File: src/rtl/lsu_pkg.sv
// lsu_pkg: shared width codes, fault causes and FSM states for the load/store unit
package lsu_pkg;
    localparam logic [2:0] F3_B  = 3'b000;
    localparam logic [2:0] F3_H  = 3'b001;
    localparam logic [2:0] F3_W  = 3'b010;
    localparam logic [2:0] F3_BU = 3'b100;
    localparam logic [2:0] F3_HU = 3'b101;

    localparam logic [1:0] CAUSE_NONE     = 2'd0;
    localparam logic [1:0] CAUSE_MISALIGN = 2'd1;
    localparam logic [1:0] CAUSE_RANGE    = 2'd2;
    localparam logic [1:0] CAUSE_ILLEGAL  = 2'd3;

    typedef enum logic [1:0] {IDLE, WAIT, RESP} state_t;
endpackage

File: src/rtl/lsu_load_align.sv
// lsu_load_align: pick the addressed byte/half out of a read word and extend it
module lsu_load_align
    import lsu_pkg::*;
(
    input  logic [31:0] word_i,
    input  logic [1:0]  offset_i,
    input  logic [2:0]  funct3_i,
    output logic [31:0] data_o
);
    logic [31:0] sh;

    // word loads are always aligned, so the shifted word doubles as the W result
    assign sh = word_i >> {offset_i, 3'b000};

    // extend the selected lane according to the load width
    always_comb
        data_o = funct3_i == F3_B  ? {{24{sh[7]}}, sh[7:0]}   :
                 funct3_i == F3_H  ? {{16{sh[15]}}, sh[15:0]} :
                 funct3_i == F3_BU ? {24'd0, sh[7:0]}         :
                 funct3_i == F3_HU ? {16'd0, sh[15:0]}        : sh;
endmodule

File: src/rtl/lsu.sv
// lsu: load/store unit between the core MEM stage and a byte-enabled data memory
module lsu
    import lsu_pkg::*;
#(
    parameter int MEMORY_SIZE  = 12288,
    parameter int ADDR_WIDTH   = $clog2(MEMORY_SIZE),
    parameter int READ_LATENCY = 2
) (
    input  logic                  clk,
    input  logic                  rst_n,
    input  logic                  req_valid,
    output logic                  req_ready,
    input  logic                  req_we,
    input  logic [2:0]            req_funct3,
    input  logic [31:0]           req_addr,
    input  logic [31:0]           req_wdata,
    output logic                  rsp_valid,
    output logic [31:0]           rsp_rdata,
    output logic                  rsp_fault,
    output logic [1:0]            rsp_cause,
    output logic [ADDR_WIDTH-1:0] mem_addr,
    output logic                  mem_we,
    output logic                  mem_re,
    output logic [3:0]            mem_byteena,
    output logic [31:0]           mem_wdata,
    input  logic [31:0]           mem_rdata
);
    localparam int CW = $clog2(READ_LATENCY + 1);

    state_t          state_q;
    logic [CW-1:0]   cnt_q;
    logic [1:0]      off_q;
    logic [2:0]      f3_q;
    logic            accept, illegal, misalign, range, good;
    logic [1:0]      cause;
    logic [3:0]      mask;
    logic [31:0]     load_data;

    assign req_ready = rst_n && state_q == IDLE;
    assign accept    = req_valid && req_ready;

    // classify the request; illegal width wins over misalignment, which wins over range
    always_comb begin
        illegal  = req_we ? req_funct3 > F3_W : (req_funct3 == 3'b011 || req_funct3[2:1] == 2'b11);
        misalign = (req_funct3[1:0] == 2'b01 && req_addr[0]) || (req_funct3[1:0] == 2'b10 && req_addr[1:0] != 2'b00);
        range    = req_addr >= 32'(MEMORY_SIZE);
        cause    = illegal ? CAUSE_ILLEGAL : misalign ? CAUSE_MISALIGN : range ? CAUSE_RANGE : CAUSE_NONE;
        good     = accept && cause == CAUSE_NONE;
    end

    // drive the memory port straight from the request; strobes only for good accepts
    always_comb begin
        mask        = req_funct3[1:0] == 2'b00 ? 4'b0001 << req_addr[1:0] :
                      req_funct3[1:0] == 2'b01 ? 4'b0011 << req_addr[1:0] : 4'b1111;
        mem_addr    = req_addr[ADDR_WIDTH-1:0];
        mem_we      = good && req_we;
        mem_re      = good && !req_we;
        mem_byteena = good ? mask : 4'b0000;
        mem_wdata   = req_funct3[1:0] == 2'b00 ? {4{req_wdata[7:0]}}  :
                      req_funct3[1:0] == 2'b01 ? {2{req_wdata[15:0]}} : req_wdata;
    end

    lsu_load_align u_align (
        .word_i   (mem_rdata),
        .offset_i (off_q),
        .funct3_i (f3_q),
        .data_o   (load_data)
    );

    // sequence each access: wait out the read latency for loads, then pulse one response
    always_ff @(posedge clk) begin
        if (!rst_n) begin
            state_q   <= IDLE;
            cnt_q     <= '0;
            off_q     <= 2'b00;
            f3_q      <= 3'b000;
            rsp_valid <= 1'b0;
            rsp_rdata <= 32'd0;
            rsp_fault <= 1'b0;
            rsp_cause <= CAUSE_NONE;
        end else begin
            rsp_valid <= 1'b0;
            case (state_q)
                IDLE: if (accept) begin
                    off_q <= req_addr[1:0];
                    f3_q  <= req_funct3;
                    if (good && !req_we) begin
                        state_q <= WAIT;
                        cnt_q   <= CW'(READ_LATENCY - 1);
                    end else begin
                        state_q   <= RESP;
                        rsp_valid <= 1'b1;
                        rsp_rdata <= 32'd0;
                        rsp_fault <= cause != CAUSE_NONE;
                        rsp_cause <= cause;
                    end
                end
                WAIT: if (cnt_q != '0) begin
                    cnt_q <= cnt_q - 1'b1;
                end else begin
                    state_q   <= RESP;
                    rsp_valid <= 1'b1;
                    rsp_rdata <= load_data;
                    rsp_fault <= 1'b0;
                    rsp_cause <= CAUSE_NONE;
                end
                RESP: state_q <= IDLE;
                default: state_q <= IDLE;
            endcase
        end
    end
endmodule

File: config.mk
export PLATFORM = asap7
export DESIGN_NAME = lsu
export DESIGN_NICKNAME = d
export VERILOG_FILES = /design/src/rtl/lsu_pkg.sv /design/src/rtl/lsu_load_align.sv /design/src/rtl/lsu.sv
export SDC_FILE = /design/constraint.sdc
export NUM_CORES = 1
export LEC_CHECK = 0
export ABC_AREA = 1
export BUFFER_PORTS_ARGS = -buffer_cell BUFx4_ASAP7_75t_R
export CAP_MARGIN = 10
export CORE_ASPECT_RATIO = 1.75
export CORE_UTILIZATION = 50
export CORNER = WC
export CTS_BUF_LIST = BUFx2_ASAP7_75t_R
export DETAILED_ROUTE_END_ITERATION = 10
export PLACE_DENSITY_LB_ADDON = 0.12
export SLEW_MARGIN = 10
export SYNTH_ARGS = -nofsm -noshare
export SYNTH_HDL_FRONTEND = slang
export SYNTH_SLANG_ARGS = --single-unit
File: constraint.sdc
# times in ps, capacitances in fF
create_clock -name clk -period 1351 [get_ports clk]
set_clock_uncertainty 15 [all_clocks]
set_input_delay 202.65 -clock clk [delete_from_list [all_inputs] [get_ports clk]]
set_output_delay 202.65 -clock clk [all_outputs]
set_load 0.5 [all_outputs]
==> flow_metrics.env, run 1 <==
export IMPL_yosysTopAreaCellShare_pct=22.7
export IMPL_cp_end_kind="primary output"
export IMPL_m2_layer_wirelength_in_the_final_routing_um=394
export IMPL_layout_min_cycle_time_ps=831
export IMPL_die_area_um2=164
export IMPL_worstSetupPathType="primary input to primary output"
export IMPL_placement_setup_worst_slack_ps=523
export IMPL_ios=192
export IMPL_drt_iter0_drc=59
export IMPL_critical_path_slowest_cell="BUFx3"
export IMPL_post_cts_clock_slew_at_the_launch_and_capture_registers_of_the_worst_setup_and_hold_paths_ps=72
export IMPL_number_of_vias_per_cell_after_detailed_routing=6.19
export IMPL_route_vias_total=4711
export IMPL_finalSetupViolations=0
export IMPL_status="finished clean"
export IMPL_antennaDiodeCount=0
export IMPL_initial_utilization_pct=51.1
export IMPL_port_buffers=171
export IMPL_fin_util_pct=66.6
export IMPL_cts_tree="done"
export IMPL_overall_fraction_of_global_route_tracks_in_use_pct=10.5
export IMPL_hold_path_startpoint="cnt_q[0]"
export IMPL_detailroute_wirelength_m4_um=162
export IMPL_crit_arrival_ps=614
export IMPL_cpMostUsedCell="BUFx4"
export IMPL_synth_most_common_cell="OAI21x1"
export IMPL_design_power_total_mw=0.0801
export IMPL_cts_root_to_sink_buffers=2
export IMPL_relative_slew_margins_pct=21.8
export IMPL_synth_top_flop_cell="DFFHQNx1"
export IMPL_unrepaired_setup_endpoints_after_global_routing="false"
export IMPL_grt_start_max_net_pins=35
export IMPL_layout_nets=759
export IMPL_synth_async_reset_ratio_pct=0
export IMPL_finalWirelength_mm=1.37
export IMPL_postRouteAntennaNets=0
export IMPL_postCtsResizedCells=0
export IMPL_start_kind="primary input"
export IMPL_path_cells="BUFx4 > NAND2x2 > INVx1 > AOI21x1 > NOR2x1 > NAND3x1 > NOR3x1 > BUFx3 > BUFx4"
export IMPL_timing_final_max_slew_violations=0
export IMPL_grt_first_pass_wirelength_mm=2.20
export IMPL_min_path_cells=1
export IMPL_number_of_global_route_vias_before_repair=4785
export IMPL_achievable_frequency_mhz=1200
export IMPL_syn_to_final_growth_pct=30.3
export IMPL_worst_path_max_fanout=34
export IMPL_drive_gt1_share_pct=40.2
export IMPL_m3WireLength_um=730
export IMPL_gr_total_overflow=0
export IMPL_synth_cell_type_count=29
export IMPL_cts_sinks=45
export IMPL_syn_inst_count=528
export IMPL_whs_endpoint="cnt_q[0]"
export IMPL_worstSkewPairLatency_ps=90
export IMPL_pwr_density_mw_per_mm2=1060
export IMPL_ys_seq_elements=45
export IMPL_slew_at_the_pin_with_the_worst_max_slew_slack_ps=250
export IMPL_drt_pass1_iter_count=3
export IMPL_post_dp_hpwl_mm=1.19
export IMPL_dieHeight_um=16.2
export IMPL_post_synthesis_net_count=631
export IMPL_finalWorstSetupSlack_ps=520
export IMPL_share_of_the_clock_period_used_by_the_worst_path_after_layout_pct=61.5
export IMPL_cts_hold_buffers=0
export IMPL_final_hold_slack_ps=68.1
export IMPL_max_cap_violations=0
export IMPL_gp_routability_congestion=0.577
export IMPL_rr_startpoint="state_q[1]"
export IMPL_ys_warn_count=1
export IMPL_synth_cell_area_um2=57.7
export IMPL_synth_yosys_seq_area_share_pct=22.7
export IMPL_worstRegToRegCells=7
export IMPL_cell_accounting_for_the_most_synthesized_area="DFFHQNx1"
export IMPL_die_w_um=10.1
export IMPL_synth_cells_most_frequent="OAI21x1 (90), INVx1 (61), BUFx2 (54)"
export IMPL_static_leakage_power_nw=1020
export IMPL_numCtsBuffers=5
export IMPL_rows=52
export IMPL_clock_root_cell="BUFx2"
export IMPL_tns_ps=0
export IMPL_synth_top_cells_by_area="DFFHQNx1 (23%), OAI21x1 (18%), AO21x1 (7.9%)"
export IMPL_crit_required_ps=1133
export IMPL_drt_drc_violations_left=0
export IMPL_post_drt_wl_per_cell_um=1.80
export IMPL_report_final_hold_viol_count=0
export IMPL_ctsHtreeMaxLevel=2
export IMPL_min_path_type="flop to flop"
export IMPL_cts_repair_timing_setup_buffer_count=0
export IMPL_critical_path_max_stage_delay_ps=83
export IMPL_synthesis_area_per_instance_um2=0.109
export IMPL_reg2reg_setup_slack_ps=640
export IMPL_timing_rr_end="rsp_rdata[21]"
export IMPL_coreArea_um2=113
export IMPL_peak_vdd_ir_v=0.000534
-- critical path, delay by kind of cell --
kind | cells | cell delay (ps)
simple gates | 4 | 132
compound gates | 1 | 30
buf+inv | 4 | 238
-- report_power, final --
part	leakage, nW	switching (mW)	internal (mW)	total (mW)
logic	895	0.0152	0.0159	0.0320
registers	115	0.000493	0.0315	0.0321
clock network	9.91	0.0116	0.00435	0.0159
total	1020	0.0273	0.0518	0.0801
-- layout by cell type, fill, tap and decap left out, drive strengths merged --
cell,n
OAI21,90
BUF,185
OA211,7
OR3,1
AO21,52
NOR2,47
AO211,1
CKINVDC,1
NAND2,38
NAND3,4
OA22,2
OAI22,1
AND2,40
OA21,16
INV,67
AND3,9
NOR3,3
AO221,8
AOI21,37
DFFHQN,45
OR2,1
OR4,1
AND4,1
-- worst max-delay path by stage --
stage | endpoint | slack [ps] | start
after global routing | mem_re | 504 | req_funct3[1]
final | mem_re | 520 | req_funct3[1]
after global placement | mem_re | 531 | req_funct3[1]
after floorplan | mem_re | 648 | req_funct3[0]
after CTS | mem_re | 523 | req_funct3[1]
after detailed placement | mem_re | 523 | req_funct3[1]
-- stage by stage --
stage          std cells  area, um^2
2_1_floorplan        528        57.7
3_3_place_gp         753        74.3
3_5_place_dp         753        74.3
4_1_cts              761        75.2
5_1_grt              761        75.2
6_report             761        75.2
-- flip-flops by register name (all words and copies together) (netlist names) --
| signal | flops |
|---|---|
| rsp_fault | 1 |
| f3_q | 3 |
| off_q | 2 |
| rsp_valid | 1 |
| cnt_q | 2 |
| state_q | 2 |
| rsp_rdata | 32 |
| rsp_cause | 2 |
-- logic make-up (layout without fill, tap and decap cells) --
logic type	Yosys count	in the layout	synth area share, %
AND/OR/NAND/NOR	145	145	23.4
buffers and inverters	124	253	12.9
AO/OA/AOI/OAI	214	214	41.0
flip-flops	45	45	22.7
-- final cells by class --
type,instances,area [um^2]
clock buffer,5,0.365
clock inverter,3,0.525
fill,674,37.7
inverter,65,2.93
multi-input combinational,359,37.1
sequential,45,13.1
tap,104,3.03
timing repair buffer,180,18.1
-- per-layer routing --
layer  part of all wire (%)  vias to the layer above  global-route usage [%]
M6                    0.073                        0                  0.0805
M3                       53                      242                    23.4
M5                      5.8                        4                    4.09
M2                       29                     2405                    17.0
M7                        0                        -                       0
M1                        -                     1976                       -
M4                       12                       84                    6.15
Note: power is estimated with default switching activity, not from simulation.
==> inputs of run 2 (changes only) <==
clock period = 790 ps   (was 1351 ps; I/O delays follow)
==> flow_metrics.env, run 2 (same netlist as run 1, synthesis figures left out) <==
export IMPL_finalWorstSetupSlack_ps=221
export IMPL_drt_pass1_iter_count=3
export IMPL_crit_required_ps=657
export IMPL_drive_gt1_share_pct=40.3
export IMPL_clock_root_cell="BUFx2"
export IMPL_relative_slew_margins_pct=15.9
export IMPL_largestRegisters="rsp_rdata x32, f3_q x3"
export IMPL_dieHeight_um=16.2
export IMPL_coreArea_um2=113
export IMPL_cp_end_kind="primary output"
export IMPL_placement_setup_worst_slack_ps=199
export IMPL_commonest_non_fill_non_tap_cell_in_the_layout="BUFx4"
export IMPL_peak_vdd_ir_v=0.000788
export IMPL_number_of_vias_per_cell_after_detailed_routing=6.34
export IMPL_placement_cell_area_um2=74.4
export IMPL_rows=52
export IMPL_die_w_um=10.1
export IMPL_cts_tree="done"
export IMPL_post_drt_wl_per_cell_um=1.82
export IMPL_worstSkewPairLatency_ps=88
export IMPL_cts_root_to_sink_buffers=2
export IMPL_use_m4_pct=6.05
export IMPL_postCtsResizedCells=0
export IMPL_pwr_density_mw_per_mm2=1790
export IMPL_ios=192
export IMPL_worstSetupPathType="flop to primary output"
export IMPL_m2_layer_wirelength_in_the_final_routing_um=393
export IMPL_finalWirelength_mm=1.39
export IMPL_grt_first_pass_wirelength_mm=2.21
export IMPL_post_dp_hpwl_mm=1.20
export IMPL_initial_utilization_pct=51.1
export IMPL_max_cap_violations=0
export IMPL_share_of_the_clock_period_used_by_the_worst_path_after_layout_pct=72.1
export IMPL_cts_repair_timing_setup_buffer_count=0
export IMPL_drt_drc_violations_left=0
export IMPL_drt_iter0_drc=98
export IMPL_postRouteAntennaNets=0
export IMPL_gr_total_overflow=0
export IMPL_ctsHtreeMaxLevel=2
export IMPL_cts_sinks=45
export IMPL_route_vias_total=4832
export IMPL_cts_hold_buffers=0
export IMPL_layout_nets=760
export IMPL_final_design_area_no_fill_um2=75.3
export IMPL_timing_final_max_slew_violations=0
export IMPL_m3WireLength_um=741
export IMPL_worst_path_max_fanout=8
export IMPL_filler_cell_count=669
export IMPL_largest_register="rsp_rdata"
export IMPL_number_of_global_route_vias_before_repair=4967
export IMPL_min_path_type="primary input to flop"
export IMPL_syn_to_final_growth_pct=30.4
export IMPL_design_power_total_mw=0.135
export IMPL_grt_start_max_net_pins=34
export IMPL_crit_arrival_ps=436
export IMPL_post_cts_clock_slew_at_the_launch_and_capture_registers_of_the_worst_setup_and_hold_paths_ps=73
export IMPL_report_final_hold_viol_count=0
export IMPL_detailroute_wirelength_m4_um=174
export IMPL_start_kind="flop"
export IMPL_gp_routability_congestion=0.576
export IMPL_die_area_um2=164
export IMPL_overall_fraction_of_global_route_tracks_in_use_pct=10.4
export IMPL_achievable_frequency_mhz=1760
export IMPL_grt_use_m2_pct=16.9
export IMPL_slew_at_the_pin_with_the_worst_max_slew_slack_ps=269
export IMPL_status="finished clean"
export IMPL_grt_busiest_layer="M3"
export IMPL_layout_cells_non_filler=762
export IMPL_port_buffers=171
export IMPL_antennaDiodeCount=0
export IMPL_finalSetupViolations=0
export IMPL_use_m3_pct=23.7
export IMPL_final_hold_slack_ps=63.4
export IMPL_place_inst=754
export IMPL_layout_min_cycle_time_ps=569
export IMPL_final_cell_mix="BUFx4 (171), OAI21x1 (90), INVx1 (60)"
export IMPL_unrepaired_setup_endpoints_after_global_routing="false"
export IMPL_fin_util_pct=66.6
export IMPL_largest_reg_flops=32
export IMPL_static_leakage_power_nw=1020
export IMPL_numCtsBuffers=5
export IMPL_tns_ps=0
run 2: cell count changes in the layout (fill, tap and decap cells not counted):
cell | before | now
INVx3 | 2 | 1
INVx5 | 1 | 0
INVx2 | 4 | 5
BUFx2 | 13 | 12
CKINVDCx6p67 | 1 | 0
BUFx3 | 1 | 3
CKINVDCx5p33 | 0 | 1
INVx4 | 0 | 1
run 2: report_power, final:
group	leakage [nW]	switching, mW	total [mW]	internal (mW)
sequential	115	0.000843	0.0549	0.0539
clock	8.73	0.0189	0.0258	0.00684
combinational	897	0.0262	0.0544	0.0273
run 2: final timing paths:
path / from / to / slack, ps / depth (start not counted)
min: req_addr[0] / off_q[0] / 63 / 2
min reg2reg: cnt_q[0] / cnt_q[0] / 69 / 1
max reg2reg: off_q[1] / rsp_rdata[29] / 222 / 8
max: state_q[0] / mem_byteena[1] / 221 / 5
run 2: layout make-up:
| class | instances | area [um^2] | area share, % |
|---|---|---|---|
| multi-input cells | 359 | 37.1 | 49.3 |
| repair buffers | 181 | 18.2 | 24.2 |
| flip-flops and latches | 45 | 13.1 | 17.4 |
| well taps | 104 | 3.03 | 4.03 |
| inverters | 65 | 2.93 | 3.89 |
| clock inverters | 3 | 0.467 | 0.620 |
| clock buffers | 5 | 0.365 | 0.484 |
run 2: worst max-delay path, stage by stage, from the launching register on:
cell      delay (ps)
DFFHQNx1         118
AND4x2            82
INVx3             34
NOR3x2            39
OA21x2            40
BUFx4             34
run 2: routing by layer:
| metal | share of wire [%] | up-vias |
|---|---|---|
| M1 | - | 1978 |
| M2 | 28 | 2494 |
| M3 | 53 | 274 |
| M4 | 13 | 82 |
| M5 | 5.5 | 4 |
| M6 | 0.072 | 0 |
| M7 | 0 | - |
==> inputs of run 3 (changes only) <==
clock period = 580 ps   (was 790 ps; I/O delays follow)
==> flow_metrics.env, run 3 (same netlist as run 1, synthesis figures left out) <==
export IMPL_final_cell_mix="BUFx4 (171), OAI21x1 (90), INVx1 (60)"
export IMPL_worstSkewPairLatency_ps=86
export IMPL_cts_tree="done"
export IMPL_layout_cells_non_filler=766
export IMPL_drt_pass1_iter_count=4
export IMPL_max_cap_violations=0
export IMPL_die_w_um=10.1
export IMPL_worst_path_max_fanout=8
export IMPL_initial_utilization_pct=51.1
export IMPL_final_hold_slack_ps=33.9
export IMPL_largestRegisters="rsp_rdata x32, f3_q x3"
export IMPL_die_area_um2=164
export IMPL_post_dp_hpwl_mm=1.21
export IMPL_ctsHtreeMaxLevel=2
export IMPL_number_of_global_route_vias_before_repair=4867
export IMPL_ios=192
export IMPL_drt_iter0_drc=76
export IMPL_grt_start_max_net_pins=35
export IMPL_finalWirelength_mm=1.38
export IMPL_critical_path_slowest_cell="DFFHQNx1"
export IMPL_finalSetupViolations=0
export IMPL_largest_register="rsp_rdata"
export IMPL_place_inst=759
export IMPL_grt_first_pass_wirelength_mm=2.22
export IMPL_clock_power_share_pct=18.2
export IMPL_path_cells="AND4x2 > INVx3 > NOR3x2 > OA21x2 > BUFx4"
export IMPL_unrepaired_setup_endpoints_after_global_routing="false"
export IMPL_part_of_the_power_in_combinational_logic_pct=41.0
export IMPL_power_switching_mw=0.0613
export IMPL_crit_arrival_ps=431
export IMPL_port_buffers=171
export IMPL_layout_min_cycle_time_ps=533
export IMPL_syn_to_final_growth_pct=30.6
export IMPL_status="finished clean"
export IMPL_antennaDiodeCount=0
export IMPL_largest_reg_flops=32
export IMPL_numCtsBuffers=5
export IMPL_slew_at_the_pin_with_the_worst_max_slew_slack_ps=226
export IMPL_p_sw_share_pct=33.7
export IMPL_crit_required_ps=478
export IMPL_cp_end_kind="primary output"
export IMPL_clock_root_cell="BUFx2"
export IMPL_placement_setup_worst_slack_ps=57.8
export IMPL_tns_ps=0
export IMPL_post_cts_clock_slew_at_the_launch_and_capture_registers_of_the_worst_setup_and_hold_paths_ps=69
export IMPL_report_final_hold_viol_count=0
export IMPL_overall_fraction_of_global_route_tracks_in_use_pct=10.5
export IMPL_pwr_density_mw_per_mm2=2410
export IMPL_rows=52
export IMPL_timing_final_max_slew_violations=0
export IMPL_critical_path_max_stage_delay_ps=115
export IMPL_layout_nets=765
export IMPL_number_of_vias_per_cell_after_detailed_routing=6.23
export IMPL_postRouteAntennaNets=0
export IMPL_drive_gt1_share_pct=40.6
export IMPL_power_frac_seq_pct=40.9
export IMPL_peak_vdd_ir_v=0.00113
export IMPL_dieHeight_um=16.2
export IMPL_design_power_total_mw=0.182
export IMPL_worstSetupPathType="flop to primary output"
export IMPL_cell_internal_pwr_mw=0.119
export IMPL_cts_root_to_sink_buffers=2
export IMPL_cts_hold_buffers=0
export IMPL_filler_cell_count=638
export IMPL_min_path_type="primary input to flop"
export IMPL_gp_routability_congestion=0.587
export IMPL_achievable_frequency_mhz=1870
export IMPL_timing_critical_path_max_delay_family="simple AND/OR/NAND/NOR gates"
export IMPL_relative_slew_margins_pct=29.4
export IMPL_coreArea_um2=113
export IMPL_share_of_the_clock_period_used_by_the_worst_path_after_layout_pct=92.0
export IMPL_cts_repair_timing_setup_buffer_count=0
export IMPL_post_drt_wl_per_cell_um=1.80
export IMPL_cts_sinks=45
export IMPL_gr_total_overflow=0
export IMPL_rr_startpoint="off_q[0]"
export IMPL_static_leakage_power_nw=1030
export IMPL_startpoint="state_q[0]"
export IMPL_start_kind="flop"
export IMPL_route_vias_total=4770
export IMPL_path_buf_inv=2
export IMPL_hold_path_startpoint="req_funct3[0]"
export IMPL_postCtsResizedCells=0
export IMPL_commonest_non_fill_non_tap_cell_in_the_layout="BUFx4"
export IMPL_drt_drc_violations_left=0
export IMPL_finalWorstSetupSlack_ps=46.6
## run 3: changes by cell type in the layout (fill, tap and decap cells not counted)
cell / before / now
CKINVDCx5p33: 1 / 0
BUFx3: 3 / 4
INVx6: 0 / 1
INVx2: 5 / 4
BUFx2: 12 / 16
INVx3: 1 / 2
INVx4: 1 / 0
## run 3: metrics by stage
step / cell area, um^2 / util (%)
global route: 75.4 / 66.7
global placement: 74.8 / 66.2
floorplan: 57.7 / -
finish: 75.4 / 66.7
CTS: 75.4 / 66.7
detailed placement: 74.8 / 66.2
## run 3: area by class of cell
class                      instances  area [um^2]  area share, %
timing repair buffer             186         18.6           24.7
clock inverter                     2        0.190          0.251
multi-input combinational        359         37.1           49.3
clock buffer                       5        0.365          0.484
inverter                          65         2.93           3.89
tap                              104         3.03           4.02
sequential                        45         13.1           17.4
## run 3: path summary, 6_finish.rpt
kind              depth (start not counted)             end  slack (ps)
hold reg to reg                           1        cnt_q[0]          69
setup / recovery                          5  mem_byteena[2]          47
setup reg to reg                          9    rsp_rdata[9]          82
hold / removal                            2         f3_q[0]          34
## run 3: power groups by stage
stage          registers (mW)  clock network [mW]  logic (mW)
2_1_floorplan          0.0774                   0      0.0494
3_3_place_gp           0.0773                   0      0.0739
3_5_place_dp           0.0773                   0      0.0746
4_1_cts                0.0743              0.0340      0.0747
5_1_grt                0.0744              0.0357      0.0778
6_report               0.0742              0.0331      0.0744
## run 3: worst register-to-register path, delay by kind of cell, from the launching register on
kind                   cells  stage delay, ps
AOI/OAI and AO/OA          4             132
buffers and inverters      3             183
and+or+nand+nor            2              55
DFF                        1              93
## run 3: routing by layer
| layer | vias to the layer above | global-route usage (%) | routed length (um) |
|---|---|---|---|
| M4 | 92 | 6.13 | 174 |
| M1 | 1987 | - | - |
| M3 | 264 | 23.8 | 745 |
| M5 | 4 | 4.04 | 80 |
| M2 | 2423 | 17.0 | 380 |
| M7 | - | 0 | 0 |
| M6 | 0 | 0.0805 | 1 |
